**config.mk**
```make
export PLATFORM = ihp-sg13g2
export DESIGN_NAME = lsu_ctrl
export DESIGN_NICKNAME = d
export VERILOG_FILES = /design/src/rtl/lsu_ctrl.sv
export SDC_FILE = /design/constraint.sdc
export NUM_CORES = 1
export LEC_CHECK = 0
export BUFFER_PORTS_ARGS = -buffer_cell sg13g2_buf_4
export CELL_PAD_IN_SITES_DETAIL_PLACEMENT = 2
export CELL_PAD_IN_SITES_GLOBAL_PLACEMENT = 2
export CORE_AREA = 20 20 168 171
export CTS_CLUSTER_DIAMETER = 100
export CTS_CLUSTER_SIZE = 4
export DETAILED_ROUTE_END_ITERATION = 8
export DIE_AREA = 0 0 188 191
export PLACE_DENSITY = 0.78
export SLEW_MARGIN = 20
export SYNTH_ARGS = -nofsm -noshare
export SYNTH_HDL_FRONTEND = slang
export SYNTH_SLANG_ARGS = --single-unit
```
**constraint.sdc**
```tcl
create_clock -name clk -period 1 [get_ports clk]
set_input_delay 0.2 -clock clk [delete_from_list [all_inputs] [get_ports clk]]
set_output_delay 0.2 -clock clk [all_outputs]
set_load 0.02 [all_outputs]
```
**src/rtl/lsu_ctrl.sv**
```systemverilog
// ---------------------------------------------------------------------------
// lsu_ctrl - load/store control stage in front of the data memory
//
// Takes one load/store request at a time from the EX/MEM pipeline register
// over a valid/ready handshake, checks alignment and opcode, and sequences the
// data memory (two 256x32 SRAM banks, bank = address bit 10). Loads are held
// stable through the SRAM data cycle and the returned word is optionally
// zero-extended (LBU/LHU).
//
// Build option:
//   LSU_RANGE_CHECK_EN  when defined, req_addr[31:ADDR_W] != 0 is an error.
//                       When undefined the upper address bits are ignored and
//                       the address wraps modulo 2^ADDR_W.
//
// Ports:
//   clk, nrst           clock, asynchronous active-low reset
//   req_valid/req_ready request handshake (ready only while idle)
//   req_op              000 SB, 001 SH, 010 SW, 100 LB, 101 LH, 110 LW
//   req_unsigned        zero-extend LB/LH results
//   req_addr, req_wdata byte address, right-aligned store data
//   resp_valid          one-cycle completion pulse
//   resp_err            error qualifier for resp_valid
//   resp_rdata          load result
//   busy                pipeline stall request (= ~req_ready)
//   mem_stall, mem_op,  memory control: stall (1 = deselected), op_code,
//   mem_addr, mem_wdata byte address and write data
//   mem_rdata           memory read data (lane-extracted, sign-extended)
//
// State table:
//   state    | meaning
//   IDLE     | waiting for a request, memory deselected
//   ACCESS   | SRAM enabled, clocked at the end of this cycle
//   RESP     | load data cycle, address/op held for memory lane mux
//   ERR      | error response being presented
// ---------------------------------------------------------------------------
module lsu_ctrl #(
  parameter int          ADDR_W  = 11,
  parameter logic [2:0]  OP_IDLE = 3'b111
) (
  input  logic              clk,
  input  logic              nrst,
  input  logic              req_valid,
  output logic              req_ready,
  input  logic [2:0]        req_op,
  input  logic              req_unsigned,
  input  logic [31:0]       req_addr,
  input  logic [31:0]       req_wdata,
  output logic              resp_valid,
  output logic              resp_err,
  output logic [31:0]       resp_rdata,
  output logic              busy,
  output logic              mem_stall,
  output logic [2:0]        mem_op,
  output logic [ADDR_W-1:0] mem_addr,
  output logic [31:0]       mem_wdata,
  input  logic [31:0]       mem_rdata
);

  localparam logic [1:0] S_IDLE   = 2'd0;
  localparam logic [1:0] S_ACCESS = 2'd1;
  localparam logic [1:0] S_RESP   = 2'd2;
  localparam logic [1:0] S_ERR    = 2'd3;

  logic [1:0]        state_q,      state_d;
  logic              resp_valid_q, resp_valid_d;
  logic              resp_err_q,   resp_err_d;
  logic [31:0]       resp_rdata_q, resp_rdata_d;
  logic              mem_stall_q,  mem_stall_d;
  logic [2:0]        mem_op_q,     mem_op_d;
  logic [ADDR_W-1:0] mem_addr_q,   mem_addr_d;
  logic [31:0]       mem_wdata_q,  mem_wdata_d;
  logic              uns_q,        uns_d;

  logic        op_legal;
  logic        misaligned;
  logic        out_of_range;
  logic        req_err;
  logic [31:0] rdata_ext;

  // ---------------------------------------------------------------------------
  // Request checks
  // ---------------------------------------------------------------------------
  always_comb begin
    op_legal = 1'b0;
    case (req_op)
      3'b000, 3'b001, 3'b010,
      3'b100, 3'b101, 3'b110: op_legal = 1'b1;
      default:                op_legal = 1'b0;
    endcase
  end

  // op[1:0] encodes the access size for both loads and stores.
  always_comb begin
    misaligned = 1'b0;
    case (req_op[1:0])
      2'b01:   misaligned = req_addr[0];
      2'b10:   misaligned = |req_addr[1:0];
      default: misaligned = 1'b0;
    endcase
  end

`ifdef LSU_RANGE_CHECK_EN
  assign out_of_range = |req_addr[31:ADDR_W];
`else
  // Upper address bits intentionally ignored: the address wraps.
  logic unused_addr_hi;
  assign unused_addr_hi = |req_addr[31:ADDR_W];
  assign out_of_range   = 1'b0;
`endif

  assign req_err = ~op_legal | misaligned | out_of_range;

  // ---------------------------------------------------------------------------
  // Load result extension. The memory already sign-extends; unsigned loads
  // only need the upper bits cleared.
  // ---------------------------------------------------------------------------
  always_comb begin
    rdata_ext = mem_rdata;
    if (uns_q) begin
      case (mem_op_q[1:0])
        2'b00:   rdata_ext[31:8]  = 24'h0;
        2'b01:   rdata_ext[31:16] = 16'h0;
        default: rdata_ext        = mem_rdata;
      endcase
    end
  end

  // ---------------------------------------------------------------------------
  // FSM and registered outputs
  // ---------------------------------------------------------------------------
  always_comb begin
    state_d      = state_q;
    resp_valid_d = 1'b0;
    resp_err_d   = 1'b0;
    resp_rdata_d = resp_rdata_q;
    mem_stall_d  = mem_stall_q;
    mem_op_d     = mem_op_q;
    mem_addr_d   = mem_addr_q;
    mem_wdata_d  = mem_wdata_q;
    uns_d        = uns_q;

    case (state_q)
      S_IDLE: begin
        if (req_valid) begin
          if (req_err) begin
            // Response is registered on entry to ERR, giving latency 1.
            // Memory outputs stay untouched: no SRAM access at all.
            state_d      = S_ERR;
            resp_valid_d = 1'b1;
            resp_err_d   = 1'b1;
          end else begin
            state_d     = S_ACCESS;
            mem_stall_d = 1'b0;
            mem_op_d    = req_op;
            mem_addr_d  = req_addr[ADDR_W-1:0];
            mem_wdata_d = req_wdata;
            uns_d       = req_unsigned;
          end
        end
      end

      S_ACCESS: begin
        mem_stall_d = 1'b1;
        if (!mem_op_q[2]) begin
          // Store completes once the SRAM has been clocked.
          state_d      = S_IDLE;
          resp_valid_d = 1'b1;
          mem_op_d     = OP_IDLE;
        end else begin
          // Load: keep addr/op so the memory lane select and bank mux stay
          // valid during the data cycle.
          state_d = S_RESP;
        end
      end

      S_RESP: begin
        state_d      = S_IDLE;
        resp_valid_d = 1'b1;
        resp_rdata_d = rdata_ext;
        mem_op_d     = OP_IDLE;
      end

      S_ERR: begin
        state_d = S_IDLE;
      end

      default: begin
        state_d     = S_IDLE;
        mem_stall_d = 1'b1;
        mem_op_d    = OP_IDLE;
      end
    endcase
  end

  always_ff @(posedge clk or negedge nrst) begin
    if (!nrst) begin
      state_q      <= S_IDLE;
      resp_valid_q <= 1'b0;
      resp_err_q   <= 1'b0;
      resp_rdata_q <= 32'h0;
      mem_stall_q  <= 1'b1;
      mem_op_q     <= OP_IDLE;
      mem_addr_q   <= '0;
      mem_wdata_q  <= 32'h0;
      uns_q        <= 1'b0;
    end else begin
      state_q      <= state_d;
      resp_valid_q <= resp_valid_d;
      resp_err_q   <= resp_err_d;
      resp_rdata_q <= resp_rdata_d;
      mem_stall_q  <= mem_stall_d;
      mem_op_q     <= mem_op_d;
      mem_addr_q   <= mem_addr_d;
      mem_wdata_q  <= mem_wdata_d;
      uns_q        <= uns_d;
    end
  end

  // ---------------------------------------------------------------------------
  // Outputs
  // ---------------------------------------------------------------------------
  assign req_ready  = (state_q == S_IDLE);
  assign busy       = ~req_ready;
  assign resp_valid = resp_valid_q;
  assign resp_err   = resp_err_q;
  assign resp_rdata = resp_rdata_q;
  assign mem_stall  = mem_stall_q;
  assign mem_op     = mem_op_q;
  assign mem_addr   = mem_addr_q;
  assign mem_wdata  = mem_wdata_q;

endmodule

```
**ihp-sg13g2_excerpts/config.mk**
```make
# Excerpt of ihp-sg13g2/config.mk
# The design's config.mk overrides what is set with ?=.
export DONT_USE_CELLS += \
sg13g2_lgcp_1 \
sg13g2_sighold \
sg13g2_slgcp_1 \
sg13g2_dfrbp_2
export MIN_ROUTING_LAYER    ?= Metal2
export MAX_ROUTING_LAYER    ?= Metal5
```
**ihp-sg13g2_excerpts/tech.lef**
```lef
# Excerpt of ihp-sg13g2/lef/sg13g2_tech.lef
LAYER Metal1
  TYPE ROUTING ;
  DIRECTION HORIZONTAL ;
  PITCH 0.42 ;
  WIDTH 0.16 ;
END Metal1
LAYER Metal2
  TYPE ROUTING ;
  DIRECTION VERTICAL ;
  PITCH 0.48 ;
  WIDTH 0.20 ;
END Metal2
LAYER Metal3
  TYPE ROUTING ;
  DIRECTION HORIZONTAL ;
  PITCH 0.42 ;
  WIDTH 0.20 ;
END Metal3
LAYER Metal4
  TYPE ROUTING ;
  DIRECTION VERTICAL ;
  PITCH 0.48 ;
  WIDTH 0.20 ;
END Metal4
LAYER Metal5
  TYPE ROUTING ;
  DIRECTION HORIZONTAL ;
  PITCH 0.42 ;
  WIDTH 0.20 ;
END Metal5
# Excerpt of ihp-sg13g2/lef/sg13g2_stdcell.lef
SITE CoreSite
  CLASS CORE ;
  SIZE 0.48 BY 3.78 ;
END CoreSite
```
**ihp-sg13g2_excerpts/setRC.tcl**
```tcl
# Excerpt of ihp-sg13g2/setRC.tcl
# Resistance in kohm and capacitance in pF, per um of wire. Final timing uses extracted values instead.
set_layer_rc -layer Metal2 -resistance 2.53519E-03 -capacitance 1.69121E-04
set_layer_rc -layer Metal3 -resistance 1.54329E-03 -capacitance 1.82832E-04
set_layer_rc -layer Metal4 -resistance 6.31424E-04 -capacitance 1.66454E-04
set_layer_rc -layer Metal5 -resistance 6.84051E-04 -capacitance 8.57431E-05
set_wire_rc -signal -resistance 2.07259E-03 -capacitance 1.73072E-04
set_wire_rc -clock -resistance 2.48603E-03 -capacitance 1.44812E-04
```
**ihp-sg13g2_excerpts/cells.lib**
```liberty
/* Parts of the Liberty data used for synthesis and timing (excerpt, values as in the source). It
   holds, for a selection of cell families, the type with the most instances after synthesis of the
   first run. It also covers part of the worst setup path after synthesis of the first run. Delay
   tables are given for some arcs of that path, cut to the rows and columns near its slews and
   loads. Where several tables fit an arc's edges, the slowest sets its delay; tables that set no
   delay on this path are left out. The other tables are samples, cut to their first index points.
   Other cells, attributes and tables are omitted. */
/* ihp-sg13g2/lib/sg13g2_stdcell_typ_1p20V_25C.lib */
library (sg13g2_stdcell_typ_1p20V_25C) {
  delay_model : table_lookup;
  capacitive_load_unit (1,pf);
  leakage_power_unit : "1pW";
  time_unit : "1ns";
  voltage_unit : "1V";
  nom_temperature : 25;
  nom_voltage : 1.2;
  operating_conditions (sg13g2_stdcell_typ_1p20V_25C) {
    process : 1;
    temperature : 25;
    voltage : 1.2;
  }
  power_lut_template (POWER_7x7ds1) {
    variable_1 : input_transition_time;
    variable_2 : total_output_net_capacitance;
  }
  lu_table_template (TIMING_DELAY_7x7ds1) {
    variable_1 : input_net_transition;
    variable_2 : total_output_net_capacitance;
  }
  power_lut_template (passive_POWER_7x1ds1) {
    variable_1 : input_transition_time;
  }
  cell (sg13g2_a22oi_1) {
    area : 10.8486;
    cell_leakage_power : 138.865;
    pin (Y) {
      direction : "output";
      function : "!((A1*A2)+(B1*B2))";
      max_capacitance : 0.3;
    }
    pin (A1) {
      direction : "input";
      capacitance : 0.00310361;
      rise_capacitance : 0.00308057;
      fall_capacitance : 0.00312665;
    }
    pin (A2) {
      direction : "input";
      capacitance : 0.00309569;
      rise_capacitance : 0.00314706;
      fall_capacitance : 0.00304433;
    }
    pin (B1) {
      direction : "input";
      capacitance : 0.00303787;
      rise_capacitance : 0.00317505;
      fall_capacitance : 0.0029007;
    }
    pin (B2) {
      direction : "input";
      capacitance : 0.00301539;
      rise_capacitance : 0.00307879;
      fall_capacitance : 0.002952;
    }
  }
  cell (sg13g2_buf_16) {
    area : 45.36;
    pin (X) {
      direction : "output";
      function : "A";
      max_capacitance : 4.8;
      timing () {
        related_pin : "A";
        timing_sense : positive_unate;
        timing_type : combinational;
        cell_rise (TIMING_DELAY_7x7ds1) {
          index_1 ("0.0186, 0.0966");
          index_2 ("0.001, 0.3744, 0.624");
          values ( \
            "0.0559696, 0.129942, 0.174003", \
            "0.09361, 0.168776, 0.212744" \
          );
        }
      }
    }
    pin (A) {
      direction : "input";
      capacitance : 0.0170499;
      rise_capacitance : 0.0173358;
      fall_capacitance : 0.016764;
    }
  }
  cell (sg13g2_buf_8) {
    area : 23.5872;
    pin (X) {
      direction : "output";
      function : "A";
      max_capacitance : 2.4;
      timing () {
        related_pin : "A";
        timing_sense : positive_unate;
        timing_type : combinational;
        cell_rise (TIMING_DELAY_7x7ds1) {
          index_1 ("0.0186, 0.0966");
          index_2 ("0.001, 0.1872");
          values ( \
            "0.0558704, 0.128711", \
            "0.0936785, 0.167695" \
          );
        }
      }
    }
    pin (A) {
      direction : "input";
      capacitance : 0.00856578;
      rise_capacitance : 0.00870885;
      fall_capacitance : 0.00842272;
    }
  }
  cell (sg13g2_dfrbpq_1) {
    area : 48.9888;
    cell_leakage_power : 510.516;
    pin (Q) {
      direction : "output";
      function : "IQ";
      max_capacitance : 0.3;
      timing () {
        related_pin : "CLK";
        timing_sense : non_unate;
        timing_type : rising_edge;
        cell_fall (TIMING_DELAY_7x7ds1) {
          index_1 ("0.0186, 0.0966, 0.174");
          index_2 ("0.001, 0.0234");
          values ( \
            "0.154285, 0.209118", \
            "0.191894, 0.246853", \
            "0.217177, 0.272107" \
          );
        }
      }
    }
    pin (CLK) {
      direction : "input";
      capacitance : 0.00276968;
      rise_capacitance : 0.00296935;
      fall_capacitance : 0.00253673;
      internal_power () {
        rise_power (passive_POWER_7x1ds1) {
          index_1 ("0.0186, 0.0966");
          values ( \
            "0.0110468, 0.0106605" \
          );
        }
      }
    }
    pin (D) {
      direction : "input";
      capacitance : 0.00141962;
      rise_capacitance : 0.00140953;
      fall_capacitance : 0.00142972;
    }
    pin (RESET_B) {
      direction : "input";
      capacitance : 0.00508666;
      rise_capacitance : 0.00509659;
      fall_capacitance : 0.00507838;
    }
    ff (IQ,IQN) {
      clear : "RESET_B'";
      clocked_on : "CLK";
      next_state : "D";
    }
  }
  cell (sg13g2_inv_1) {
    area : 5.4432;
    cell_leakage_power : 63.0032;
    pin (Y) {
      direction : "output";
      function : "!(A)";
      max_capacitance : 0.3;
      timing () {
        related_pin : "A";
        timing_sense : negative_unate;
        timing_type : combinational;
        cell_rise (TIMING_DELAY_7x7ds1) {
          index_1 ("0.0186, 0.0966");
          index_2 ("0.001, 0.0234");
          values ( \
            "0.0205647, 0.0848969", \
            "0.0398334, 0.127379" \
          );
        }
      }
    }
    pin (A) {
      direction : "input";
      capacitance : 0.00286745;
      rise_capacitance : 0.0029192;
      fall_capacitance : 0.00281571;
    }
  }
  cell (sg13g2_mux2_1) {
    area : 18.144;
    cell_leakage_power : 246.339;
    pin (X) {
      direction : "output";
      function : "(!S*A0)+(S*A1)";
      max_capacitance : 0.3;
      timing () {
        related_pin : "S";
        timing_sense : negative_unate;
        timing_type : combinational;
        when : "(A0 * !A1)";
        cell_fall (TIMING_DELAY_7x7ds1) {
          index_1 ("0.0186, 0.0966, 0.174");
          index_2 ("0.001, 0.0234, 0.039");
          values ( \
            "0.138607, 0.204684, 0.240811", \
            "0.171992, 0.237997, 0.274246", \
            "0.193266, 0.259153, 0.295551" \
          );
        }
      }
      internal_power () {
        related_pin : "S";
        rise_power (POWER_7x7ds1) {
          index_1 ("0.0186, 0.0966, 0.174");
          index_2 ("0.001, 0.0234");
          values ( \
            "0.00907677, 0.00945737", \
            "0.00898543, 0.00934673", \
            "0.00895423, 0.00924473" \
          );
        }
      }
    }
    pin (A0) {
      direction : "input";
      capacitance : 0.00278055;
      rise_capacitance : 0.00282301;
      fall_capacitance : 0.00273808;
    }
    pin (A1) {
      direction : "input";
      capacitance : 0.00288461;
      rise_capacitance : 0.0029269;
      fall_capacitance : 0.00284232;
    }
    pin (S) {
      direction : "input";
      capacitance : 0.00505031;
      rise_capacitance : 0.00509659;
      fall_capacitance : 0.00500403;
    }
  }
  cell (sg13g2_nand2_1) {
    area : 7.2576;
    pin (Y) {
      direction : "output";
      function : "!(A*B)";
      max_capacitance : 0.3;
      timing () {
        related_pin : "A";
        timing_sense : negative_unate;
        timing_type : combinational;
        cell_fall (TIMING_DELAY_7x7ds1) {
          index_1 ("0.0186, 0.0966, 0.174");
          index_2 ("0.039, 0.0648, 0.108");
          values ( \
            "0.187883, 0.29313, 0.469409", \
            "0.230177, 0.335584, 0.511926", \
            "0.27019, 0.377409, 0.55381" \
          );
        }
      }
    }
    pin (A) {
      direction : "input";
      capacitance : 0.00288593;
      rise_capacitance : 0.00292764;
      fall_capacitance : 0.00284422;
    }
    pin (B) {
      direction : "input";
      capacitance : 0.00297812;
      rise_capacitance : 0.00309603;
      fall_capacitance : 0.0028602;
    }
  }
  cell (sg13g2_nor2_2) {
    area : 10.8864;
    pin (Y) {
      direction : "output";
      function : "!(A+B)";
      max_capacitance : 0.3;
      timing () {
        related_pin : "A";
        timing_sense : negative_unate;
        timing_type : combinational;
        cell_rise (TIMING_DELAY_7x7ds1) {
          index_1 ("0.0966, 0.174, 0.3294");
          index_2 ("0.001, 0.0234");
          values ( \
            "0.0627281, 0.136898", \
            "0.0745904, 0.16073", \
            "0.0886413, 0.198483" \
          );
        }
      }
    }
    pin (A) {
      direction : "input";
      capacitance : 0.00580332;
      rise_capacitance : 0.0057576;
      fall_capacitance : 0.00584904;
    }
    pin (B) {
      direction : "input";
      capacitance : 0.00560432;
      rise_capacitance : 0.00575112;
      fall_capacitance : 0.00545751;
    }
  }
  cell (sg13g2_o21ai_1) {
    area : 9.072;
    cell_leakage_power : 126.64;
    pin (Y) {
      direction : "output";
      function : "!((A1+A2)*B1)";
      max_capacitance : 0.3;
    }
    pin (A1) {
      direction : "input";
      capacitance : 0.00337155;
      rise_capacitance : 0.00346418;
      fall_capacitance : 0.00327892;
    }
    pin (A2) {
      direction : "input";
      capacitance : 0.0033406;
      rise_capacitance : 0.00352754;
      fall_capacitance : 0.00315366;
    }
    pin (B1) {
      direction : "input";
      capacitance : 0.00320963;
      rise_capacitance : 0.00329962;
      fall_capacitance : 0.00311964;
    }
  }
}
```
# Cells and area after synthesis of the first run, for the excerpt's cell types
# synth_cell_usage
lib_cell,n,area_um2
dfrbpq_1,84,4115.1
mux2_1,48,870.9
inv_1,31,168.7
a22oi_1,24,260.4
o21ai_1,5,45.4
buf_16,4,181.4
nand2_1,2,14.5
buf_8,1,23.6
nor2_2,1,10.9
other types (13),29,328.4
total,229,6019.3

# Worst setup path after synthesis of the first run, arc by arc
# Ideal clock, no wire load.
# synth_path_start
kind,flip-flop to flip-flop
launch_clk_at_ns,0.0000
# synth_arcs
lib_cell,arc,edge_in_out,input_transition_ns,fanout,load_cap_pF,arc_delay_ns
dfrbpq_1,CLK to Q,rise to fall,0.0000,3,0.0079,0.1622
inv_1,A to Y,fall to rise,0.0342,5,0.0155,0.0690
nand2_1,A to Y,rise to fall,0.0720,7,0.0405,0.2230
nor2_2,A to Y,fall to rise,0.2347,1,0.0087,0.1129
buf_8,A to X,rise to rise,0.0779,8,0.0897,0.1197
buf_16,A to X,rise to rise,0.0590,10,0.0510,0.0855
mux2_1,S to X,rise to fall,0.0283,1,0.0014,0.1440
# synth_capture
t_arrival_ns,0.9163
required_ns,0.8779
slack_ns,-0.0383

==> out/metrics.yaml, run 1 <==
status:
  violations: "fanout limit"
  outcome: "finished, violations left"
routing:
  wl_per_cell_um: 34.9
  drt_iter0_markers: 69
  drt_first_pass_iters: 3
  routed_wl_um: 16200
  vias_per_cell: 5.29
  ant_nets: 0
  drcViolationCount: 0
  dr_total_vias: 2448
cells_and_area:
  seqCellArea_um2: 4120
  multi_input_area_um2: 1500
  syn_to_final_growth_pct: 60.1
  nFillCells: 1328
  postLayoutCoreUtil: 0.442
  final_cell_area_um2: 9640
  drive_above_1_share: 0.479
  antennaDiodeCount: 0
  final_cells: 463
  nets: 556
hold_path:
  min_path_type: "in2reg"
  min_path_cells: 2
  worstHoldStart: "req_valid"
  min_to: "state_q[0]$_DFFE_PN0P_"
clocking:
  clk_pin_slew_ps: 30
  cts_tree: "built"
  cts_sinks: 84
  h-tree-depth: 4
  cts-buffers-inserted: 17
  insertion_delay_ps: 290
  cts_buffer_depth: 2
  cts_root_buf: "buf_8"
timing:
  worstMarginPinSlew_ps: 193
  rsz0062_at_grt: "true"
  period_needed_ps: 989
  hold_viol_final: 0
  finalCritPeriodShare: 0.989
  fin_skew_ps: 3.12
  relSlewSlack: 0.923
  drv_fanout: 1
  fin_tns_setup_ps: 0
  setup_violations: 0
  fmax_ghz: 1.01
  maxSlewViolCount: 0
setup_path:
  ff2ff_path_depth: 7
  crit_type: "reg2out"
  worst_setup_path_start_kind: "flip-flop"
  critPathArrivalTime_ps: 790
  timing.rr.end: "mem_wdata[10]$_DFFE_PN0P_"
  r2r_slack_ps: 60
  end_kind: "output pin"
  rr_startpoint: "state_q[1]$_DFFE_PN0P_"
  cp_max_fo: 5
  critPathRequiredTime_ps: 800
global_routing:
  antenna_found_initial: 0
  grt_pass1_vias: 2946
  grt_overflow_total: 0
  grt_max_degree: 17
  grt_util_all_layers: 0.0622
  grt_pass1_wl_um: 24300
yosys:
  yosysUniqueCellTypes: 22
  netlist.area_leader.share: 0.684
  ys_top_cells_by_area: "dfrbpq_1 68%, mux2_1 14%, a22oi_1 4.3%"
  synth_nets: 332
  netlist_area_um2: 6020
  syn_avg_cell_area_um2: 26.3
  yosys.area.top_type: "dfrbpq_1"
  ys_warn_count: 1
  synth_ff_type: "dfrbpq_1"
  synth_cells: 229
  ys_seq_area_frac: 0.684
  synth-seq-cells: 84
place:
  gp_congestion: 0.605
  dpl_cell_area_um2: 8690
  place_inst: 430
  io_buffers: 164
  place_hpwl_um: 13400
pwr:
  vdd_drop_max_mv: 24.5
  p_per_area_nw_per_um2: 1620
  p_leak_nw: 843
  power_mw: 15.6
die:
  die_y_um: 191
  coreArea_um2: 21800
  num_rows: 39
  die_w_um: 188
  start_util: 0.276
  die-area_um2: 35900
  tap_cells: 0
  pin_count: 186
job:
  cap_violations: 0
## final cells by class
| cell class | count | area share |
|---|---|---|
| clock inverter | 12 | 0.00678 |
| sequential | 84 | 0.427 |
| multi-input combinational | 104 | 0.156 |
| timing repair buffer | 215 | 0.312 |
| clock buffer | 17 | 0.0777 |
| inverter | 31 | 0.0200 |
## power by group
part	switching, mW	internal [mW]	total, mW
registers	0.604	6.70	7.31
logic	2.13	2.64	4.76
clock network	1.11	2.43	3.54
total	3.84	11.8	15.6
## placed cells by master (no fill, tap or decap), types with 2 or more instances in the layout
cell type    n
nor2_1       2
a22oi_1     24
mux2_1      48
a21o_1       3
and2_1       2
dfrbpq_1    82
a21oi_1      3
buf_2       12
inv_4        2
buf_8       10
mux2_2       4
a21oi_2      2
buf_16      18
buf_1       26
buf_4      166
dfrbpq_2     2
nand3_1      2
nor3_1       2
inv_1       40
o21ai_1      5
## logic make-up (layout without fill, tap and decap cells)
kind of cell	Yosys count	in the layout	share of synthesized area
and+or+nand+nor	15	15	0.0238
AOI/OAI and AO/OA	37	37	0.0665
buffers and inverters	41	275	0.0681
muxes	52	52	0.158
DFF	84	84	0.684
## cell usage after synthesis, types with 3 or more instances
library cell	number
dfrbpq_1	84
buf_1	5
a21o_1	3
a22oi_1	24
inv_1	31
mux2_2	4
o21ai_1	5
mux2_1	48
a21oi_1	3
buf_16	4
## state kept, by name (all words and copies together) (netlist names)
signal      cells
mem_stall       1
resp_err        1
resp_rdata     32
state_q         2
mem_addr       11
resp_valid      1
mem_op          3
mem_wdata      32
uns_q           1
## worst max-delay path by stage
stage                                 startpoint                   endpoint  slack [ps]  cells after the start
after global routing      state_q[1]$_DFFE_PN0P_                  req_ready         -30                      5
after detailed placement               req_op[0]  mem_wdata[10]$_DFFE_PN0P_        -340                      8
after global placement                 req_op[0]  mem_wdata[15]$_DFFE_PN0P_        -120                      7
after floorplan                        req_op[0]    mem_addr[0]$_DFFE_PN0P_          -3                      6
after CTS                 state_q[0]$_DFFE_PN0P_                  req_ready         0.7                      5
final                     state_q[1]$_DFFE_PN0P_                  req_ready          10                      5
## worst max-delay path, cell delays in order (launching register included)
cell      delay, ps
dfrbpq_2        200
inv_4            40
nand2_2          70
buf_8           100
inv_8            30
buf_16           60
## through the flow
stage	hold slack, ps	setup slack (ps)
finish	88.5	10.7
global route	72.0	-31.7
CTS	70.2	0.715
detailed placement	280	-343
global placement	272	-118
floorplan	255	-3.44
## routing by layer
metal	global-route usage	wire length, um
Metal2	0.145	8350
Metal3	0.108	7830
Metal4	0	1
Metal5	0	0
## timing repair
item,CTS,global route
setup endpoints to repair,27,30
setup buffers,4,1
hold buffers,0,0
resized for setup,15,5
pin swaps,2,0
(Power assumes the default switching activity.)
==> run 2: changes to the inputs <==
- CORE_AREA: 20 20 168 171 -> 20 20 161 164
- DIE_AREA: 0 0 188 191 -> 0 0 181 184
- PLACE_DENSITY: 0.78 -> 0.81
- clock period: 1 -> 1.1 ns (I/O delays scaled with it)
==> run 2 against run 1 <==
Compared with the run above: non-clock buffer count down 12; the run still ends with fanout limit unresolved; worst setup slack better by 55 ps; highest routed layer unchanged; sequential power down 9.2%; die area down 7.3%.
==> out/metrics.yaml, run 2 (synthesis gave the netlist of run 1 again) <==
status:
  outcome: "finished, violations left"
  violations: "fanout limit"
routing:
  drcViolationCount: 0  # unchanged
  wl_per_cell_um: 34.9  # -0.21%
  wl_metal4_um: 7  # +600%
  ant_nets: 0  # unchanged
  drt_iter0_markers: 67  # -2.9%
  wl_metal2_um: 8110  # -2.8%
  drt_first_pass_iters: 3  # unchanged
  dr_total_vias: 2455  # +0.29%
  vias_per_cell: 5.44  # +3.0%
  dr_wl_metal3_um: 7610  # -2.9%
  routed_wl_um: 15700  # -2.8%
timing:
  hold_viol_final: 0  # unchanged
  fin_tns_setup_ps: 0  # unchanged
  whs_ps: 107  # +18.3 ps
  maxSlewViolCount: 0  # unchanged
  rsz0062_at_grt: "false"
  fin_skew_ps: 3.47  # +0.348 ps
  fmax_ghz: 0.967
  period_needed_ps: 1030
  setup_violations: 0  # unchanged
  drv_fanout: 1  # unchanged
  fin_ws_ps: 65.3  # +54.7 ps
  relSlewSlack: 0.921  # -0.00178
  worstMarginPinSlew_ps: 197  # +4.47 ps
  finalCritPeriodShare: 0.941
die:
  die_y_um: 184  # -3.7%
  num_rows: 37  # -5.1%
  pin_count: 186  # unchanged
  coreArea_um2: 19700  # -9.7%
  start_util: 0.306  # +0.0298
  tap_cells: 0  # unchanged
  die-area_um2: 33300  # -7.3%
  die_w_um: 181  # -3.7%
pwr:
  vdd_drop_max_mv: 17.5  # -29%
  p_per_area_nw_per_um2: 1490  # -8.0%
  internal-power_mw: 10.6  # -10%
  switching_power_mw: 3.44  # -10%
  netSwitchingFraction: 0.245  # -0.000699
  p_leak_nw: 725  # -14%
  seqPwrFrac: 0.473  # +0.005
  p_clk_frac: 0.227  # about the same
  combPwrFrac: 0.300  # -0.005
clocking:
  cts-buffers-inserted: 17  # unchanged
  cts_tree: "built"
  insertion_delay_ps: 290  # about the same
  cts_sinks: 84  # unchanged
  cts_buffer_depth: 2  # unchanged
  h-tree-depth: 4  # unchanged
  cts_root_buf: "buf_8"
  clk_pin_slew_ps: 30  # about the same
global_routing:
  grt_pass1_wl_um: 23400  # -4.0%
  antenna_found_initial: 0  # unchanged
  grt_pass1_vias: 2887  # -2.0%
  grt_overflow_total: 0  # unchanged
  grt_max_degree: 17  # unchanged
  grt_util_all_layers: 0.0653  # +0.00311
cells_and_area:
  antennaDiodeCount: 0  # unchanged
  final_cell_mix: "165 x buf_4, 83 x dfrbpq_1, 48 x mux2_1"
  final_cells: 451  # -2.6%
  postLayoutCoreUtil: 0.478  # +0.0362
  syn_to_final_growth_pct: 56.3
  mostFrequentLayoutCell: "buf_4"
  nets: 544  # -2.2%
  drive_above_1_share: 0.472  # -0.00720
place:
  post-place-ws_ps: -48.6  # +294 ps
  place_inst: 420  # -2.3%
  io_buffers: 164  # unchanged
  place_hpwl_um: 13200  # -1.3%
  gp_congestion: 0.619  # +2.4%
setup_path:
  worst_setup_path_start_kind: "flip-flop"
  crit_type: "reg2out"
  critPathArrivalTime_ps: 810  # +20 ps
  end_kind: "output pin"
  critPathRequiredTime_ps: 880  # +80 ps
  cp_max_fo: 5  # unchanged
hold_path:
  min_path_type: "in2reg"
job:
  cap_violations: 0  # unchanged
[run 2: cell types whose count changed in the layout (fill, tap and decap cells not counted), sizes merged]
cell / delta
buf: -12
[run 2: metrics by stage]
step / cell area, um2 / power, mW
after global placement: 8540 / 10.7
after floorplan: 6020 / 8.43
after global routing: 9410 / 14.6
final: 9410 / 14.0
after CTS: 9390 / 14.2
after detailed placement: 8540 / 10.9
[run 2: repair_timing]
| item | CTS | global route |
|---|---|---|
| setup endpoints to repair | 2 | 1 |
| resized for setup | 7 | 2 |
| setup buffers | 2 | 0 |
| cloned | 0 | 0 |
| pin swaps | 0 | 1 |
| hold buffers | 0 | 0 |
[run 2: final timing paths]
kind,start,to,slack (ps),cells after the start
max in group asynchronous,nrst,mem_wdata[5]$_DFFE_PN0P_,600,3
min reg2reg,state_q[1]$_DFFE_PN0P_,state_q[1]$_DFFE_PN0P_,280,1
min in group asynchronous,nrst,mem_wdata[14]$_DFFE_PN0P_,130,1
min,mem_rdata[13],resp_rdata[13]$_DFFE_PN0P_,110,3
max reg2reg,state_q[0]$_DFFE_PN0P_,resp_rdata[3]$_DFFE_PN0P_,90,4
max,state_q[1]$_DFFE_PN0P_,req_ready,70,5
[run 2: routing by layer]
layer   track usage  part of all wire  vias to the layer above
Metal1            -                 -                     1292
Metal3        0.110              0.48                        4
Metal2        0.157              0.52                     1159
Metal5            0                 0                        -
Metal4            0           0.00045                        0
[run 2: final cells by class]
class                           count  area, um2
Fill cell                        1175      10300
Sequential cell                    84       4120
Timing Repair Buffer              203       2800
Multi-Input combinational cell    104       1500
Clock buffer                       17        749
Inverter                           31        178
Clock inverter                     12       65.3
[run 2: power groups by stage]
stage / sequential [mW] / combinational [mW] / clock (mW)
detailed placement: 6.67 / 4.22 / 0
global route: 6.77 / 4.49 / 3.37
finish: 6.64 / 4.20 / 3.18
CTS: 6.67 / 4.26 / 3.25
global placement: 6.63 / 4.10 / 0
floorplan: 7.28 / 1.15 / 0
[run 2: worst max-delay path, stage by stage, from the launching register on]
cell and delay, ps:
dfrbpq_2 200, inv_2 50, nand2_2 70, buf_8 90
inv_4 40, buf_8 70
==> run 3: changes to the inputs <==
- ABC_AREA: default -> 1
- CORE_AREA: 20 20 161 164 -> 20 20 164 167
- DIE_AREA: 0 0 181 184 -> 0 0 184 187
- PLACE_DENSITY: 0.81 -> 0.82
==> run 3 against run 2 <==
Compared with the run above: the run still ends with fanout limit unresolved; final cell count up 9.1%; sequential power is 1% higher; flip-flop and latch count unchanged; non-clock buffer count increased by 2; clock power up 2%; routed wire length up 5.3%; total power grew 4.1%; synthesized area is 4.1% higher; critical path depth shrank 2; critical endpoint unchanged.
==> out/metrics.yaml, run 3 <==
status:
  outcome: "finished, violations left"
  violations: "fanout limit"
yosys:
  ys_top_cells_by_area: "dfrbpq_1 66%, mux2_1 15%, nand3_1 4.1%"
  synth-seq-cells: 84  # unchanged
  ys_seq_area_frac: 0.657  # -0.0270
  netlist.area_leader.share: 0.657  # -0.0270
  syn_avg_cell_area_um2: 23.1  # -12%
  synth_cells: 271  # +18%
  ys_warn_count: 1  # unchanged
  yosysUniqueCellTypes: 19  # -14%
  synth_commonest_cells: "84 x dfrbpq_1, 51 x mux2_1, 34 x inv_1, 28 x nand3_1, 27 x o21ai_1"
  yosys.area.top_type: "dfrbpq_1"
  synth_nets: 374  # +13%
  synth_ff_type: "dfrbpq_1"
  yosysMostFrequentCell: "dfrbpq_1"
  netlist_area_um2: 6270  # +4.1%
routing:
  ant_nets: 0  # unchanged
  wl_per_cell_um: 33.7  # -3.4%
  vias_per_cell: 5.36  # -1.6%
  wl_metal4_um: 0  # -100%
  dr_total_vias: 2635  # +7.3%
  routed_wl_um: 16600  # +5.3%
  drcViolationCount: 0  # unchanged
  dr_wl_metal3_um: 7430  # -2.3%
  drt_first_pass_iters: 3  # unchanged
  wl_metal2_um: 9140  # +13%
  drt_iter0_markers: 59  # -12%
timing:
  whs_ps: 97.3  # -9.48 ps
  maxSlewViolCount: 0  # unchanged
  worstMarginPinSlew_ps: 304  # +107 ps
  setup_violations: 0  # unchanged
  fmax_ghz: 0.958  # -0.90%
  drv_fanout: 1  # unchanged
  relSlewSlack: 0.879  # -0.0428
  fin_skew_ps: 3.54  # +0.0648 ps
  finalCritPeriodShare: 0.949  # +0.00851
  fin_ws_ps: 56.0  # -9.37 ps
  period_needed_ps: 1040  # +9.37 ps
  fin_tns_setup_ps: 0  # unchanged
  rsz0062_at_grt: "false"
  hold_viol_final: 0  # unchanged
pwr:
  combPwrFrac: 0.317  # +0.017
  p_clk_frac: 0.222  # -0.005
  vdd_drop_max_mv: 23.0  # +32%
  netSwitchingFraction: 0.257  # +0.0119
  p_per_area_nw_per_um2: 1510  # +1.4%
  seqPwrFrac: 0.461  # -0.012
  switching_power_mw: 3.75  # +9.1%
  internal-power_mw: 10.8  # +2.5%
  power_mw: 14.6  # +4.1%
  p_leak_nw: 768  # +5.9%
die:
  num_rows: 38  # +2.7%
  pin_count: 186  # unchanged
  start_util: 0.304  # -0.00206
  die_w_um: 184  # +1.7%
  tap_cells: 0  # unchanged
  die_y_um: 187  # +1.6%
  coreArea_um2: 20600  # +4.8%
  die-area_um2: 34400  # +3.3%
setup_path:
  cpMaxStageDelayCell: "dfrbpq_1"
  cp_cell_sequence: "nor2_2, buf_1, buf_4"
  worst_setup_path_start_kind: "flip-flop"
  cp_max_fo: 4  # -1
  end_kind: "output pin"
  crit_type: "reg2out"
  cp_top_family: "buffers and inverters"
  critPathBufInv: 2  # -2
  critPathRequiredTime_ps: 880  # about the same
  max_stage_delay_ps: 210  # about the same
  critPathArrivalTime_ps: 820  # about the same
global_routing:
  grt_overflow_total: 0  # unchanged
  grt_pass1_wl_um: 24000  # +2.6%
  antenna_found_initial: 0  # unchanged
  grt_max_degree: 17  # unchanged
  grt_util_all_layers: 0.0652  # -0.000154
  grt_pass1_vias: 3085  # +6.9%
job:
  cap_violations: 0  # unchanged
clocking:
  h-tree-depth: 4  # unchanged
  cts_tree: "built"
  insertion_delay_ps: 290  # about the same
  cts-buffers-inserted: 17  # unchanged
  cts_sinks: 84  # unchanged
  postCtsHoldBufs: 0  # unchanged
  cts_buffer_depth: 2  # unchanged
  clk_pin_slew_ps: 30  # about the same
  cts_root_buf: "buf_8"
place:
  place_hpwl_um: 13600  # +2.6%
  post-place-ws_ps: -7.13  # +41.5 ps
  gp_congestion: 0.563  # -9.1%
  io_buffers: 164  # unchanged
cells_and_area:
  syn_to_final_growth_pct: 54.1
  mostFrequentLayoutCell: "buf_4"
  postLayoutCoreUtil: 0.469  # -0.00988
  drive_above_1_share: 0.417  # -0.0556
  antennaDiodeCount: 0  # unchanged
  final_cell_mix: "167 x buf_4, 84 x dfrbpq_1, 51 x mux2_1"
  nets: 585  # +7.5%
hold_path:
  min_path_type: "in2reg"
==> run 3: cell type report <==
class / count / area, um2
clock buffer: 17 / 749
clock inverter: 12 / 65.3
sequential: 84 / 4120
fill: 1245 / 11000
inverter: 35 / 192
timing repair buffer: 205 / 2840
multi-input combinational: 139 / 1690
==> run 3: what timing repair did <==
item | CTS | global route
setup buffers | 0 | 0
setup endpoints to repair | 0 | 2
resized for setup | 0 | 1
==> run 3: cells by family after synthesis <==
logic type	Yosys count	synth area share
muxes	51	0.148
DFF	84	0.657
AOI/OAI and AO/OA	29	0.0423
buffers and inverters	48	0.0738
and+or+nand+nor	59	0.0796
==> run 3: per-stage QoR <==
step / cells / cell area [um2]
floorplan: 271 / 6270
global placement: 463 / 8840
detailed placement: 463 / 8840
CTS: 492 / 9660
global route: 492 / 9660
finish: 492 / 9660
==> run 3: worst register-to-register path, stage by stage (launching register included) <==
cell and delay [ps]:
dfrbpq_1 210, nor2_2 80, inv_2 50, nor2_2 80
nand2_2 110, buf_8 120, buf_8 90, mux2_1 150
==> run 3: power groups by stage <==
stage | registers, mW | logic (mW) | clock network, mW
2_1_floorplan | 7.37 | 1.48 | 0
3_3_place_gp | 6.72 | 4.58 | 0
3_5_place_dp | 6.76 | 4.71 | 0
4_1_cts | 6.76 | 4.72 | 3.33
5_1_grt | 6.86 | 4.97 | 3.44
6_report | 6.73 | 4.63 | 3.24
==> run 3: metal layers <==
metal   up-vias  share of wire  GRT usage
Metal5        -              0          0
Metal4        0              0          0
Metal3        0           0.45      0.102
Metal2     1235           0.55      0.167
Metal1     1400              -          -
==> run 3: path summary, 6_finish.rpt <==
kind,startpoint,to,slack [ps],cells past startpoint
worst max-delay path,state_q[0]$_DFFE_PN0P_,req_ready,60,3
worst min-delay path,mem_rdata[26],resp_rdata[26]$_DFFE_PN0P_,100,3
worst max register to register,state_q[0]$_DFFE_PN0P_,mem_wdata[18]$_DFFE_PN0P_,80,7
worst min register to register,mem_stall$_DFFE_PN1P_,mem_stall$_DFFE_PN1P_,290,2
max in group asynchronous,nrst,resp_rdata[13]$_DFFE_PN0P_,540,3
min in group asynchronous,nrst,mem_op[2]$_DFFE_PN1P_,160,1
